$ cat src/rtl/des_key_schedule.sv
// DES round-subkey generator: PC-1 on key accept, then per-round C/D rotations with PC-2 on the output.
// Latency: first subkey valid the cycle after key accept, then one subkey per handshake (zero-bubble).
// Backpressure: subkey_valid & !subkey_ready freezes all state; key_ready is low while a stream runs.
module des_key_schedule #(
    parameter bit CHECK_PARITY = 1'b0
) (
    input  logic        clk,
    input  logic        rst_n,
    input  logic [63:0] key,
    input  logic        key_decrypt,
    input  logic        key_valid,
    output logic        key_ready,
    output logic [47:0] subkey,
    output logic [3:0]  subkey_num,
    output logic        subkey_last,
    output logic        subkey_valid,
    input  logic        subkey_ready,
    output logic        parity_err
);

    typedef enum logic {IDLE, RUN} state_t;

    // Permuted choice tables in FIPS bit numbering (bit 1 = MSB).
    localparam int PC1_TBL [56] = '{
        57, 49, 41, 33, 25, 17,  9,  1, 58, 50, 42, 34, 26, 18,
        10,  2, 59, 51, 43, 35, 27, 19, 11,  3, 60, 52, 44, 36,
        63, 55, 47, 39, 31, 23, 15,  7, 62, 54, 46, 38, 30, 22,
        14,  6, 61, 53, 45, 37, 29, 21, 13,  5, 28, 20, 12,  4
    };
    localparam int PC2_TBL [48] = '{
        14, 17, 11, 24,  1,  5,  3, 28, 15,  6, 21, 10,
        23, 19, 12,  4, 26,  8, 16,  7, 27, 20, 13,  2,
        41, 52, 31, 37, 47, 55, 30, 40, 51, 45, 33, 48,
        44, 49, 39, 56, 34, 53, 46, 42, 50, 36, 29, 32
    };
    // Bit n-1 set when round n shifts by two (rounds 1, 2, 9 and 16 shift by one).
    localparam logic [15:0] SHIFT2_MASK = 16'h7EFC;

    state_t      state;
    logic [27:0] c_q;
    logic [27:0] d_q;
    logic [4:0]  round_q;
    logic        mode_q;

    logic [55:0] pc1_key;
    logic [55:0] cd;
    logic [7:0]  byte_even;
    logic        accept;
    logic        handshake;
    logic [3:0]  dec_idx;
    logic [3:0]  shift_idx;
    logic        shift_two;
    logic        running;

    function automatic logic [27:0] rotl(input logic [27:0] v, input logic two);
        return two ? {v[25:0], v[27:26]} : {v[26:0], v[27]};
    endfunction

    function automatic logic [27:0] rotr(input logic [27:0] v, input logic two);
        return two ? {v[1:0], v[27:2]} : {v[0], v[27:1]};
    endfunction

    genvar gi;
    generate
        for (gi = 0; gi < 56; gi++) begin : g_pc1
            assign pc1_key[55-gi] = key[64-PC1_TBL[gi]];
        end
        for (gi = 0; gi < 48; gi++) begin : g_pc2
            assign subkey[47-gi] = cd[56-PC2_TBL[gi]];
        end
        for (gi = 0; gi < 8; gi++) begin : g_par
            assign byte_even[gi] = ~^key[8*gi+7:8*gi];
        end
    endgenerate

    assign cd        = {c_q, d_q};
    assign accept    = key_valid & key_ready;
    assign handshake = subkey_valid & subkey_ready;
    assign running   = (state == RUN);

    // Decrypt walks the schedule backwards: round r shows K(17-r) and undoes shift s[17-r].
    assign dec_idx   = 4'(5'd16 - round_q);
    assign shift_idx = mode_q ? dec_idx : round_q[3:0];
    assign shift_two = SHIFT2_MASK[shift_idx];

    assign subkey_num  = running ? (mode_q ? dec_idx : 4'(round_q - 5'd1)) : 4'd0;
    assign subkey_last = running & (round_q == 5'd16);

    // Key schedule FSM: load PC-1 on accept, advance C/D one round per subkey handshake.
    always_ff @(posedge clk or negedge rst_n) begin
        if (!rst_n) begin
            state        <= IDLE;
            c_q          <= '0;
            d_q          <= '0;
            round_q      <= '0;
            mode_q       <= 1'b0;
            key_ready    <= 1'b1;
            subkey_valid <= 1'b0;
            parity_err   <= 1'b0;
        end else if (accept) begin
            // Decrypt starts from C0D0, which equals C16D16 after a full 28-bit rotation.
            c_q          <= key_decrypt ? pc1_key[55:28] : rotl(pc1_key[55:28], 1'b0);
            d_q          <= key_decrypt ? pc1_key[27:0]  : rotl(pc1_key[27:0], 1'b0);
            round_q      <= 5'd1;
            mode_q       <= key_decrypt;
            state        <= RUN;
            key_ready    <= 1'b0;
            subkey_valid <= 1'b1;
            parity_err   <= CHECK_PARITY & (|byte_even);
        end else if (handshake) begin
            if (round_q == 5'd16) begin
                state        <= IDLE;
                key_ready    <= 1'b1;
                subkey_valid <= 1'b0;
            end else begin
                c_q     <= mode_q ? rotr(c_q, shift_two) : rotl(c_q, shift_two);
                d_q     <= mode_q ? rotr(d_q, shift_two) : rotl(d_q, shift_two);
                round_q <= round_q + 5'd1;
            end
        end
    end

endmodule

$ cat config.mk
export PLATFORM = ihp-sg13g2
export DESIGN_NAME = des_key_schedule
export DESIGN_NICKNAME = d
export VERILOG_FILES = /design/src/rtl/des_key_schedule.sv
export SDC_FILE = /design/constraint.sdc
export NUM_CORES = 1
export LEC_CHECK = 0
export BUFFER_PORTS_ARGS = -buffer_cell sg13g2_buf_2
export CAP_MARGIN = 20
export CORE_MARGIN = 30
export CORE_UTILIZATION = 60
export CTS_CLUSTER_DIAMETER = 30
export DETAILED_ROUTE_END_ITERATION = 12
export PLACE_DENSITY = 0.95
export SETUP_SLACK_MARGIN = 0.02
export SLEW_MARGIN = 20
export SYNTH_ARGS = -nofsm -noshare
export SYNTH_HDL_FRONTEND = slang
export SYNTH_SLANG_ARGS = --single-unit
$ cat constraint.sdc
create_clock -name clk -period 2.3 [get_ports clk]
set_input_delay 0.345 -clock clk [delete_from_list [all_inputs] [get_ports clk]]
set_output_delay 0.345 -clock clk [all_outputs]
set_load 0.005 [all_outputs]
# [After elaboration in Yosys (flattened, before gate mapping)]
# Memories as Yosys holds them, arrays and structs flattened.
# Index checks and enable logic that the tools add are counted.
[op_classes] n_addsub=3 order_cmp=1 eq_ne=2 muxes=27 bitwise=3 reduce_logical=4
[op_table] cell="28-bit 2-to-1 mux" count=14
[op_table] cell="5-bit 2-to-1 mux" count=3
[op_table] cell="4-bit 2-to-1 mux" count=3
[op_table] cell="1-bit 2-to-1 mux" count=7
[op_table] cell="5-bit by 1-bit adder with 5-bit output, second input constant" count=1
[op_table] cell="5-bit == test, second input constant" count=1
[op_table] cell="4-bit by 5-bit less-than comparator with 1-bit output, second input constant" count=1
[op_table] cell="2-bit AND reduction" count=2
[op_table] cell="2-bit nonzero test" count=2
[op_table] cell="1-bit by 4-bit subtractor with 4-bit output, first input constant" count=1
[op_table] cell="4-bit by 1-bit subtractor with 4-bit output, second input constant" count=1
[op_table] cell="1-bit bitwise AND" count=3
[op_table] cell="2-bit inequality test, second input constant" count=1
[word_totals] ff_bits=64 rom_bits=16 in_bits=69 out_inout_bits=56 elab_cells=47 mem_count=1
[memory_table] name="(name not given)" words=16 width=1 rd=1 rd_ports_with_merged_regs=0 write_ports=0 line="84" text="assign shift_two = SHIFT2_MASK[shift_idx];"

# [Depth between registers and ports, before layout]
# Gate-level depths: netlist of the first run.
[depth] depth_word=9 mapped_depth=9 mapped_depth_nobuf=5

# [Worst setup path after synthesis of the first run]
# Ideal clock, no wire load.
[synth_timing] path_type="reg-to-output" from="reg round_q[1]" to="out subkey_num[2]" t_arrival_ns=0.849 t_required_ns=1.955 path_slack_ns=1.106 stages_incl_launch_ff=8 path_buffers=4 cell_sequence="dfrbpq_1 > buf_8 > buf_2 > buf_2 > buf_2 > nor2_1 > xnor2_1 > and2_1"
[synth_between] elab_chain_len=3 word_cells_on_any_way=4 classes_between="2 x add/sub; 2 x mux"
[synth_rtl] element="start, declared" line="42" text="logic [4:0] round_q;"
[synth_rtl] element="start signal, assigned" line="118" text="round_q <= round_q + 5'd1;"
[synth_rtl] element="4-bit by 1-bit subtractor with 4-bit output / 1-bit by 4-bit subtractor with 4-bit output (equally long branches)" line="86, 82"
[synth_rtl] element="4-bit 2-to-1 mux (*) (2 in a row)" line="86" text="assign subkey_num = running ? (mode_q ? dec_idx : 4'(round_q - 5'd1)) : 4'd0;"
[synth_rtl] element="end, declared" line="14" text="output logic [3:0] subkey_num,"
# Mark *: on every way between the ends. The rest lies on a longest branch, timed or not.

# [Final worst setup path of the first run]
[layout_timing] from="reg round_q[2]" to="reg c_q[22]"
[layout_between] elab_chain_len=9 word_cells_on_any_way=13 classes_between="1 x add/sub; 2 x eq/ne; 8 x mux; 1 x reduce/logical; 1 x memory"
[layout_rtl] element="1-bit by 4-bit subtractor with 4-bit output" line="82" text="assign dec_idx = 4'(5'd16 - round_q);"
[layout_rtl] element="4-bit 2-to-1 mux" line="83" text="assign shift_idx = mode_q ? dec_idx : round_q[3:0];"
[layout_rtl] element="memory read 16 x 1 bit"
[layout_rtl] element="1-bit 2-to-1 mux (not written as such)" line="84"
[layout_rtl] element="28-bit 2-to-1 mux, on equally long branches" line="56, 60"
[layout_rtl] element="28-bit 2-to-1 mux" line="116" text="c_q <= mode_q ? rotr(c_q, shift_two) : rotl(c_q, shift_two);"
[layout_rtl] element="28-bit 2-to-1 mux" line="111" text="if (round_q == 5'd16) begin"
[layout_rtl] element="28-bit 2-to-1 mux" line="110" text="end else if (handshake) begin"
[layout_rtl] element="28-bit 2-to-1 mux" line="100" text="end else if (accept) begin"
[layout_rtl] element="end signal, assigned" line="102" text="c_q <= key_decrypt ? pc1_key[55:28] : rotl(pc1_key[55:28], 1'b0);"
[layout_rtl] element="end signal, assigned" line="116"
[layout_rtl] element="end, declared" line="40" text="logic [27:0] c_q;"
# Several ways; a longest one is shown, not always the timed one. The select of a mux whose other input is x is not followed.
# A chain may end at the register's enable or synchronous reset.

==> results of run 1 <==
[cells by family after synthesis]
logic type	Yosys count	synth area share, %
AO/OA/AOI/OAI	318	25.7
AND/OR/NAND/NOR	416	30.1
multiplexers	33	4.51
buffers and inverters	238	14.9
XOR/XNOR	10	1.09
flip-flops	64	23.6
other	1	0.0546
[worst reg2reg max path: stages (launching register included)]
cell and delay [ns]:
dfrbpq_1 0.29, buf_1 0.23, buf_1 0.19, buf_1 0.19
buf_1 0.19, buf_1 0.17, nor2b_1 0.07, o21ai_1 0.10
nand3_1 0.10, a21oi_1 0.14, a22oi_1 0.09
[placed cells by master, fill, tap and decap left out, drive strengths merged]
cell    count
buf       311
nand3     195
o21ai     109
a22oi      71
dfrbpq     64
a221oi     57
a21oi      57
nand2b     51
inv        51
nor2b      44
and4       41
mux2       33
nor2       27
a21o       24
nand2      13
and2       11
nand4      11
xnor2       9
and3        9
or2         8
nor3        3
nand3b      2
or3         1
xor2        1
tielo       1
[routing by layer]
layer   part of all wire, %  wire [um]  global-route usage [%]
Metal5                 0.91        358                       0
Metal3                   42      16400                    17.2
Metal4                   14       5310                    1.25
Metal2                   44      17100                    29.1
[flip-flops by register name (all words and copies together) (netlist names)]
| register | count |
|---|---|
| c_q | 28 |
| d_q | 28 |
| round_q | 5 |
| key_ready | 1 |
| mode_q | 1 |
| running | 1 |
[worst paths after layout]
| path | from | endpoint | cells after the start |
|---|---|---|---|
| worst max-delay path | round_q[2] | c_q[22] | 10 |
| worst min-delay path | key[36] | d_q[4] | 3 |
| worst max register to register | round_q[2] | c_q[22] | 10 |
| worst min register to register | key_ready | key_ready | 2 |
| max in group asynchronous | rst_n | c_q[22] | 3 |
| min in group asynchronous | rst_n | d_q[19] | 1 |
[power by group through the flow]
stage	Sequential (mW)	Combinational, mW	Clock, mW
2_1_floorplan	2.50	4.48	0
3_3_place_gp	2.83	5.46	0
3_5_place_dp	2.85	5.63	0
4_1_cts	2.85	5.74	1.47
5_1_grt	2.94	6.38	1.53
6_report	2.87	5.90	1.47
[per-stage QoR]
| stage | setup WS [ns] | hold slack [ns] |
|---|---|---|
| 6_report | 0.392 | 0.286 |
| 5_1_grt | 0.248 | 0.245 |
| 4_1_cts | 0.466 | 0.263 |
| 3_5_place_dp | 0.522 | 0.320 |
| 3_3_place_gp | 0.583 | 0.318 |
| 2_1_floorplan | 1.11 | 0.301 |
[layout make-up]
| type | count | area [sq um] | share of cell area (%) |
|---|---|---|---|
| Sequential cell | 64 | 3140 | 21.3 |
| Clock buffer | 17 | 749 | 5.10 |
| Multi-Input combinational cell | 777 | 8170 | 55.6 |
| Inverter | 51 | 279 | 1.90 |
| Timing Repair Buffer | 294 | 2350 | 16.0 |
| Tie cell | 1 | 7.26 | 0.0494 |
==> run metrics, run 1 <==
crit end category register; Total Power 10.2 mW; DR iter-0 viols 1,044; H-tree depth reported by CTS 4; max_slew headroom 85.6%; DP Wirelength 30,100 um; # port buffers 115; die area 43,600 sq um; Worst Path Arrival 2.07 ns; top_reg_cell synth dfrbpq_1; Root Buffer buf_8; CTS Hold Bufs 0; Vias/cell 7.86; Total GRT Usage 11.5%; fin cells 1,204; Hold Crit Class in2reg; CTS tree built; outcome complete, but fails checks; IO Count 125; vias in the first global route 8,568; final setup skew 0.00976 ns; Post-Syn Instances 1,080; tap cells 0; area grow syn2layout 10.5%; most used cell, CP buf_1; VDD IR max 17,700 uV; crit-path leading delay family buffers and inverters; Worst-path clk slew 0.03 ns; failing checks fanout limit; Yosys cell types 32; PwrDens 697 nW/um^2; WP data required 2.46 ns; Clock Power Share 14.4%; placed insts 1,187; CTS Buffer Depth 2; first-pass GRT wire length 59,900 um; highest clock rate 524 MHz; CP bufs+invs 5; via count 9,463; Core Box Area 21,900 sq um; DRT Pass-1 Iters 5; Crit path largest cell delay 0.29 ns; largest net degree at the start of global routing 17; synthesized cell area 13,300 sq um; final RePlAce weighted congestion 0.564; Num Clock Sinks 64; Die X 209 um; P_leak 552 nW; DRT Wirelength 39,200 um; part of the Yosys area used for sequential elements 23.6%; Seq pwr share 28.0%; Reg2Reg Setup Slack 0.39 ns; max-cap violation count 0; Finished Core Util 67.2%; synth warn 1; max-fanout violation count 1; most frequent cell after synthesis nand3_1; unrepaired setup endpoints after global routing false; layout cell share with drive strength beyond 1 12.0%; Avg Cell Area, Syn 12.3 sq um; Crit Path Category reg2reg; worst-skew pair later-pin latency 0.30 ns; initial antenna violation count 0; Rows 39; Overflow after GRT 0; Net count, final 1,275; Comb pwr share 57.6%; worst-margin pin slew 0.361 ns; Final Cell Area 14,700 sq um; Fin. Hold Viols 0; initial core utilization 60.8%; Routed Antenna Nets 0; DRC 0; Fill cells 1,079; post-CTS setup buffer count 0; internal power 5.58 mW; Synth Register Bits 64; Final Max Tran Viols 0; Inserted Diodes 0; top cell type's share of synthesized area 23.6%; cell chain of the critical path buf_1, buf_1, buf_1, buf_1, buf_1, nor2b_1, o21ai_1, nand3_1, a21oi_1, a22oi_1; period utilization 83.0%; Psw 4.66 mW; Worst path slowest cell dfrbpq_1; Final Setup Violations 0; Yosys top cell by area dfrbpq_1; DP Area 13,900 sq um; Synth area leaders dfrbpq_1, nand3_1, o21ai_1; worst-path fanout max 8; clock period minus final worst setup slack 1.91 ns; CP Launch Type register; Post-synth top cells nand3_1, buf_1, o21ai_1; CTS buffer count 17; switching share of power 45.5%; setup TNS 0 ns; syn_nets 1,149; Resized cells post-CTS 0; Routed WL per cell 32.6 um; Die Y 209 um
(Power assumes the default switching activity.)
==> inputs of run 2 (changes only) <==
--- a/config.mk
+++ b/config.mk
@@ -8,10 +8,10 @@
 export BUFFER_PORTS_ARGS = -buffer_cell sg13g2_buf_2
 export CAP_MARGIN = 20
 export CORE_MARGIN = 30
-export CORE_UTILIZATION = 60
+export CORE_UTILIZATION = 54
 export CTS_CLUSTER_DIAMETER = 30
 export DETAILED_ROUTE_END_ITERATION = 12
-export PLACE_DENSITY = 0.95
+export PLACE_DENSITY = 0.91
 export SETUP_SLACK_MARGIN = 0.02
 export SLEW_MARGIN = 20
 export SYNTH_ARGS = -nofsm -noshare
==> constraint.sdc (replaced) <==
create_clock -name clk -period 1.7 [get_ports clk]
set_input_delay 0.255 -clock clk [delete_from_list [all_inputs] [get_ports clk]]
set_output_delay 0.255 -clock clk [all_outputs]
set_load 0.005 [all_outputs]
==> run 2 against run 1 <==
Compared with the run above: the flow still finishes with violations (fanout limit); sequential share of layout area fell by 0.32 points; clock skew rose by 0.0096 ns; global-route usage decreased by 0.83 points; cell count grew 1.0%; largest cell class unchanged; largest power group unchanged.
==> run metrics, run 2 (same netlist as run 1, synthesis figures left out) <==
max-fanout violation count 1 (unchanged); commonest cells after routing, fill and taps aside nand3_1, buf_1, buf_2 (unchanged); DRC 0 (unchanged); largest net degree at the start of global routing 17 (unchanged); area grow syn2layout 12.2% (was 10.5%); CTS buffer count 17 (unchanged); Reg2Reg Launch Point round_q[3] (was round_q[2]); outcome complete, but fails checks (unchanged); highest clock rate 613 MHz (was 524 MHz); Root Buffer buf_8 (unchanged); largest registers c_q: 28 flops, d_q: 28 flops, round_q: 5 flops (unchanged); Reg2Reg Setup Slack 0.07 ns (was 0.39 ns); initial antenna violation count 0 (unchanged); first-pass GRT wire length 59,600 um (was 59,900 um); crit end category register (unchanged); clock period minus final worst setup slack 1.63 ns (was 1.91 ns); Routed WL per cell 32.4 um (was 32.6 um); Hold Crit Class in2async (was in2reg); CTS tree built (unchanged); Seq pwr share 27.7% (was 28.0%); Crit Path Category reg2reg (unchanged); DR iter-0 viols 1,311 (was 1,044); Die X 217 um (was 209 um); Vias/cell 7.68 (was 7.86); CTS Buffer Depth 2 (unchanged); Fin. Hold Viols 0 (unchanged); VDD IR max 25,300 uV (was 17,700 uV); max-cap violation count 0 (unchanged); switching share of power 44.9% (was 45.5%); worst-margin pin slew 0.318 ns (was 0.361 ns); Psw 6.31 mW (was 4.66 mW); die area 47,000 sq um (was 43,600 sq um); max_slew headroom 87.3% (was 85.6%); Finished Core Util 61.5% (was 67.2%); PwrDens 940 nW/um^2 (was 697 nW/um^2); Metal3 wire length 16,900 um (was 16,400 um); Num Clock Sinks 64 (unchanged); setup TNS 0 ns (unchanged); worst-skew pair later-pin latency 0.31 ns (was 0.30 ns); via count 9,336 (was 9,463); reg2reg end d_q[23] (was c_q[22]); R2R depth 8 (was 10); CTS Hold Bufs 0 (unchanged); # port buffers 115 (unchanged); P_leak 683 nW (was 552 nW); Die Y 217 um (was 209 um); Final Setup Violations 0 (unchanged); Net count, final 1,287 (was 1,275); initial core utilization 54.8% (was 60.8%); commonest non-fill, non-tap cell in the layout nand3_1 (unchanged); Overflow after GRT 0 (unchanged); DP Wirelength 30,800 um (was 30,100 um); Total Power 14.0 mW (was 10.2 mW); unrepaired setup endpoints after global routing false (unchanged); Worst-path clk slew 0.03 ns (about the same); CP startpoint round_q[3] (was round_q[2]); CP Launch Type register (unchanged); Rows 41 (was 39); DRT Wirelength 39,400 um (was 39,200 um); Inserted Diodes 0 (unchanged); DRT Metal2 WL 17,600 um (was 17,100 um); final RePlAce weighted congestion 0.548 (was 0.564); Total GRT Usage 10.7% (was 11.5%); DRT Pass-1 Iters 6 (was 5); failing checks fanout limit (unchanged); Routed Antenna Nets 0 (unchanged); IO Count 125 (unchanged); H-tree depth reported by CTS 4 (unchanged); Comb pwr share 58.2% (was 57.6%); worst-path fanout max 8 (unchanged); Worst Path Arrival 1.80 ns (was 2.07 ns); top layer in use Metal5 (unchanged); period utilization 96.0% (was 83.0%); internal power 7.72 mW (was 5.58 mW); Core Box Area 24,300 sq um (was 21,900 sq um); tap cells 0 (unchanged); Critical Path Sink d_q[23] (was c_q[22]); final setup skew 0.0194 ns (was 0.00976 ns); Clock Power Share 14.2% (was 14.4%); WL Metal4 4790 um (was 5310 um); layout cell share with drive strength beyond 1 14.6% (was 12.0%); WP data required 1.87 ns (was 2.46 ns); vias in the first global route 8,541 (was 8,568); Final Max Tran Viols 0 (unchanged)
## run 2: area by class of cell
class | count | area (sq um)
clock buffer | 17 | 749
fill | 1285 | 9330
inverter | 51 | 279
multi-input combinational | 777 | 8170
sequential | 64 | 3140
tie | 1 | 7.26
timing repair buffer | 306 | 2580
## run 2: timing repair
item,in CTS,in global routing
gates resized for setup,1,6
setup endpoints to repair,1,7
pin swaps,0,1
setup buffers,0,1
## run 2: power groups by stage
stage	clock network (mW)	logic, mW	registers (mW)
floorplan	0	6.06	3.38
global placement	0	7.60	3.82
detailed placement	0	7.80	3.84
CTS	1.99	7.92	3.84
global route	2.05	8.81	3.96
finish	1.99	8.16	3.88
## run 2: critical path: stages (launching register included)
cell	delay (ns)
dfrbpq_1	0.28
buf_1	0.20
buf_1	0.21
buf_1	0.17
nand4_1	0.20
a21oi_1	0.12
a221oi_1	0.06
nand2b_1	0.11
a221oi_1	0.15
## run 2: routing by layer
layer   global-route usage, %  vias to the layer above
Metal1                      -                     4249
Metal2                   26.9                     4194
Metal4                  0.933                       36
Metal3                   16.2                      857
Metal5                      0                        -
## run 2: metrics by stage
stage	instances	hold slack (ns)	instance area (sq um)	setup slack, ns
2_1_floorplan	1080	0.301	13300	0.551
3_3_place_gp	1198	0.329	14100	0.204
3_5_place_dp	1198	0.330	14100	0.135
4_1_cts	1215	0.162	14900	0.0251
5_1_grt	1216	0.176	14900	0.0209
6_report	1216	0.178	14900	0.0688
## run 2: worst min-delay path by stage
stage	end	startpoint	cells past startpoint	slack (ns)
detailed placement	c_q[19]	c_q[19]	2	0.33
floorplan	c_q[3]	c_q[3]	2	0.30
finish	c_q[9]	rst_n	1	0.18
CTS	c_q[20]	key[6]	3	0.16
global route	c_q[9]	rst_n	1	0.18
global placement	c_q[19]	c_q[19]	2	0.33
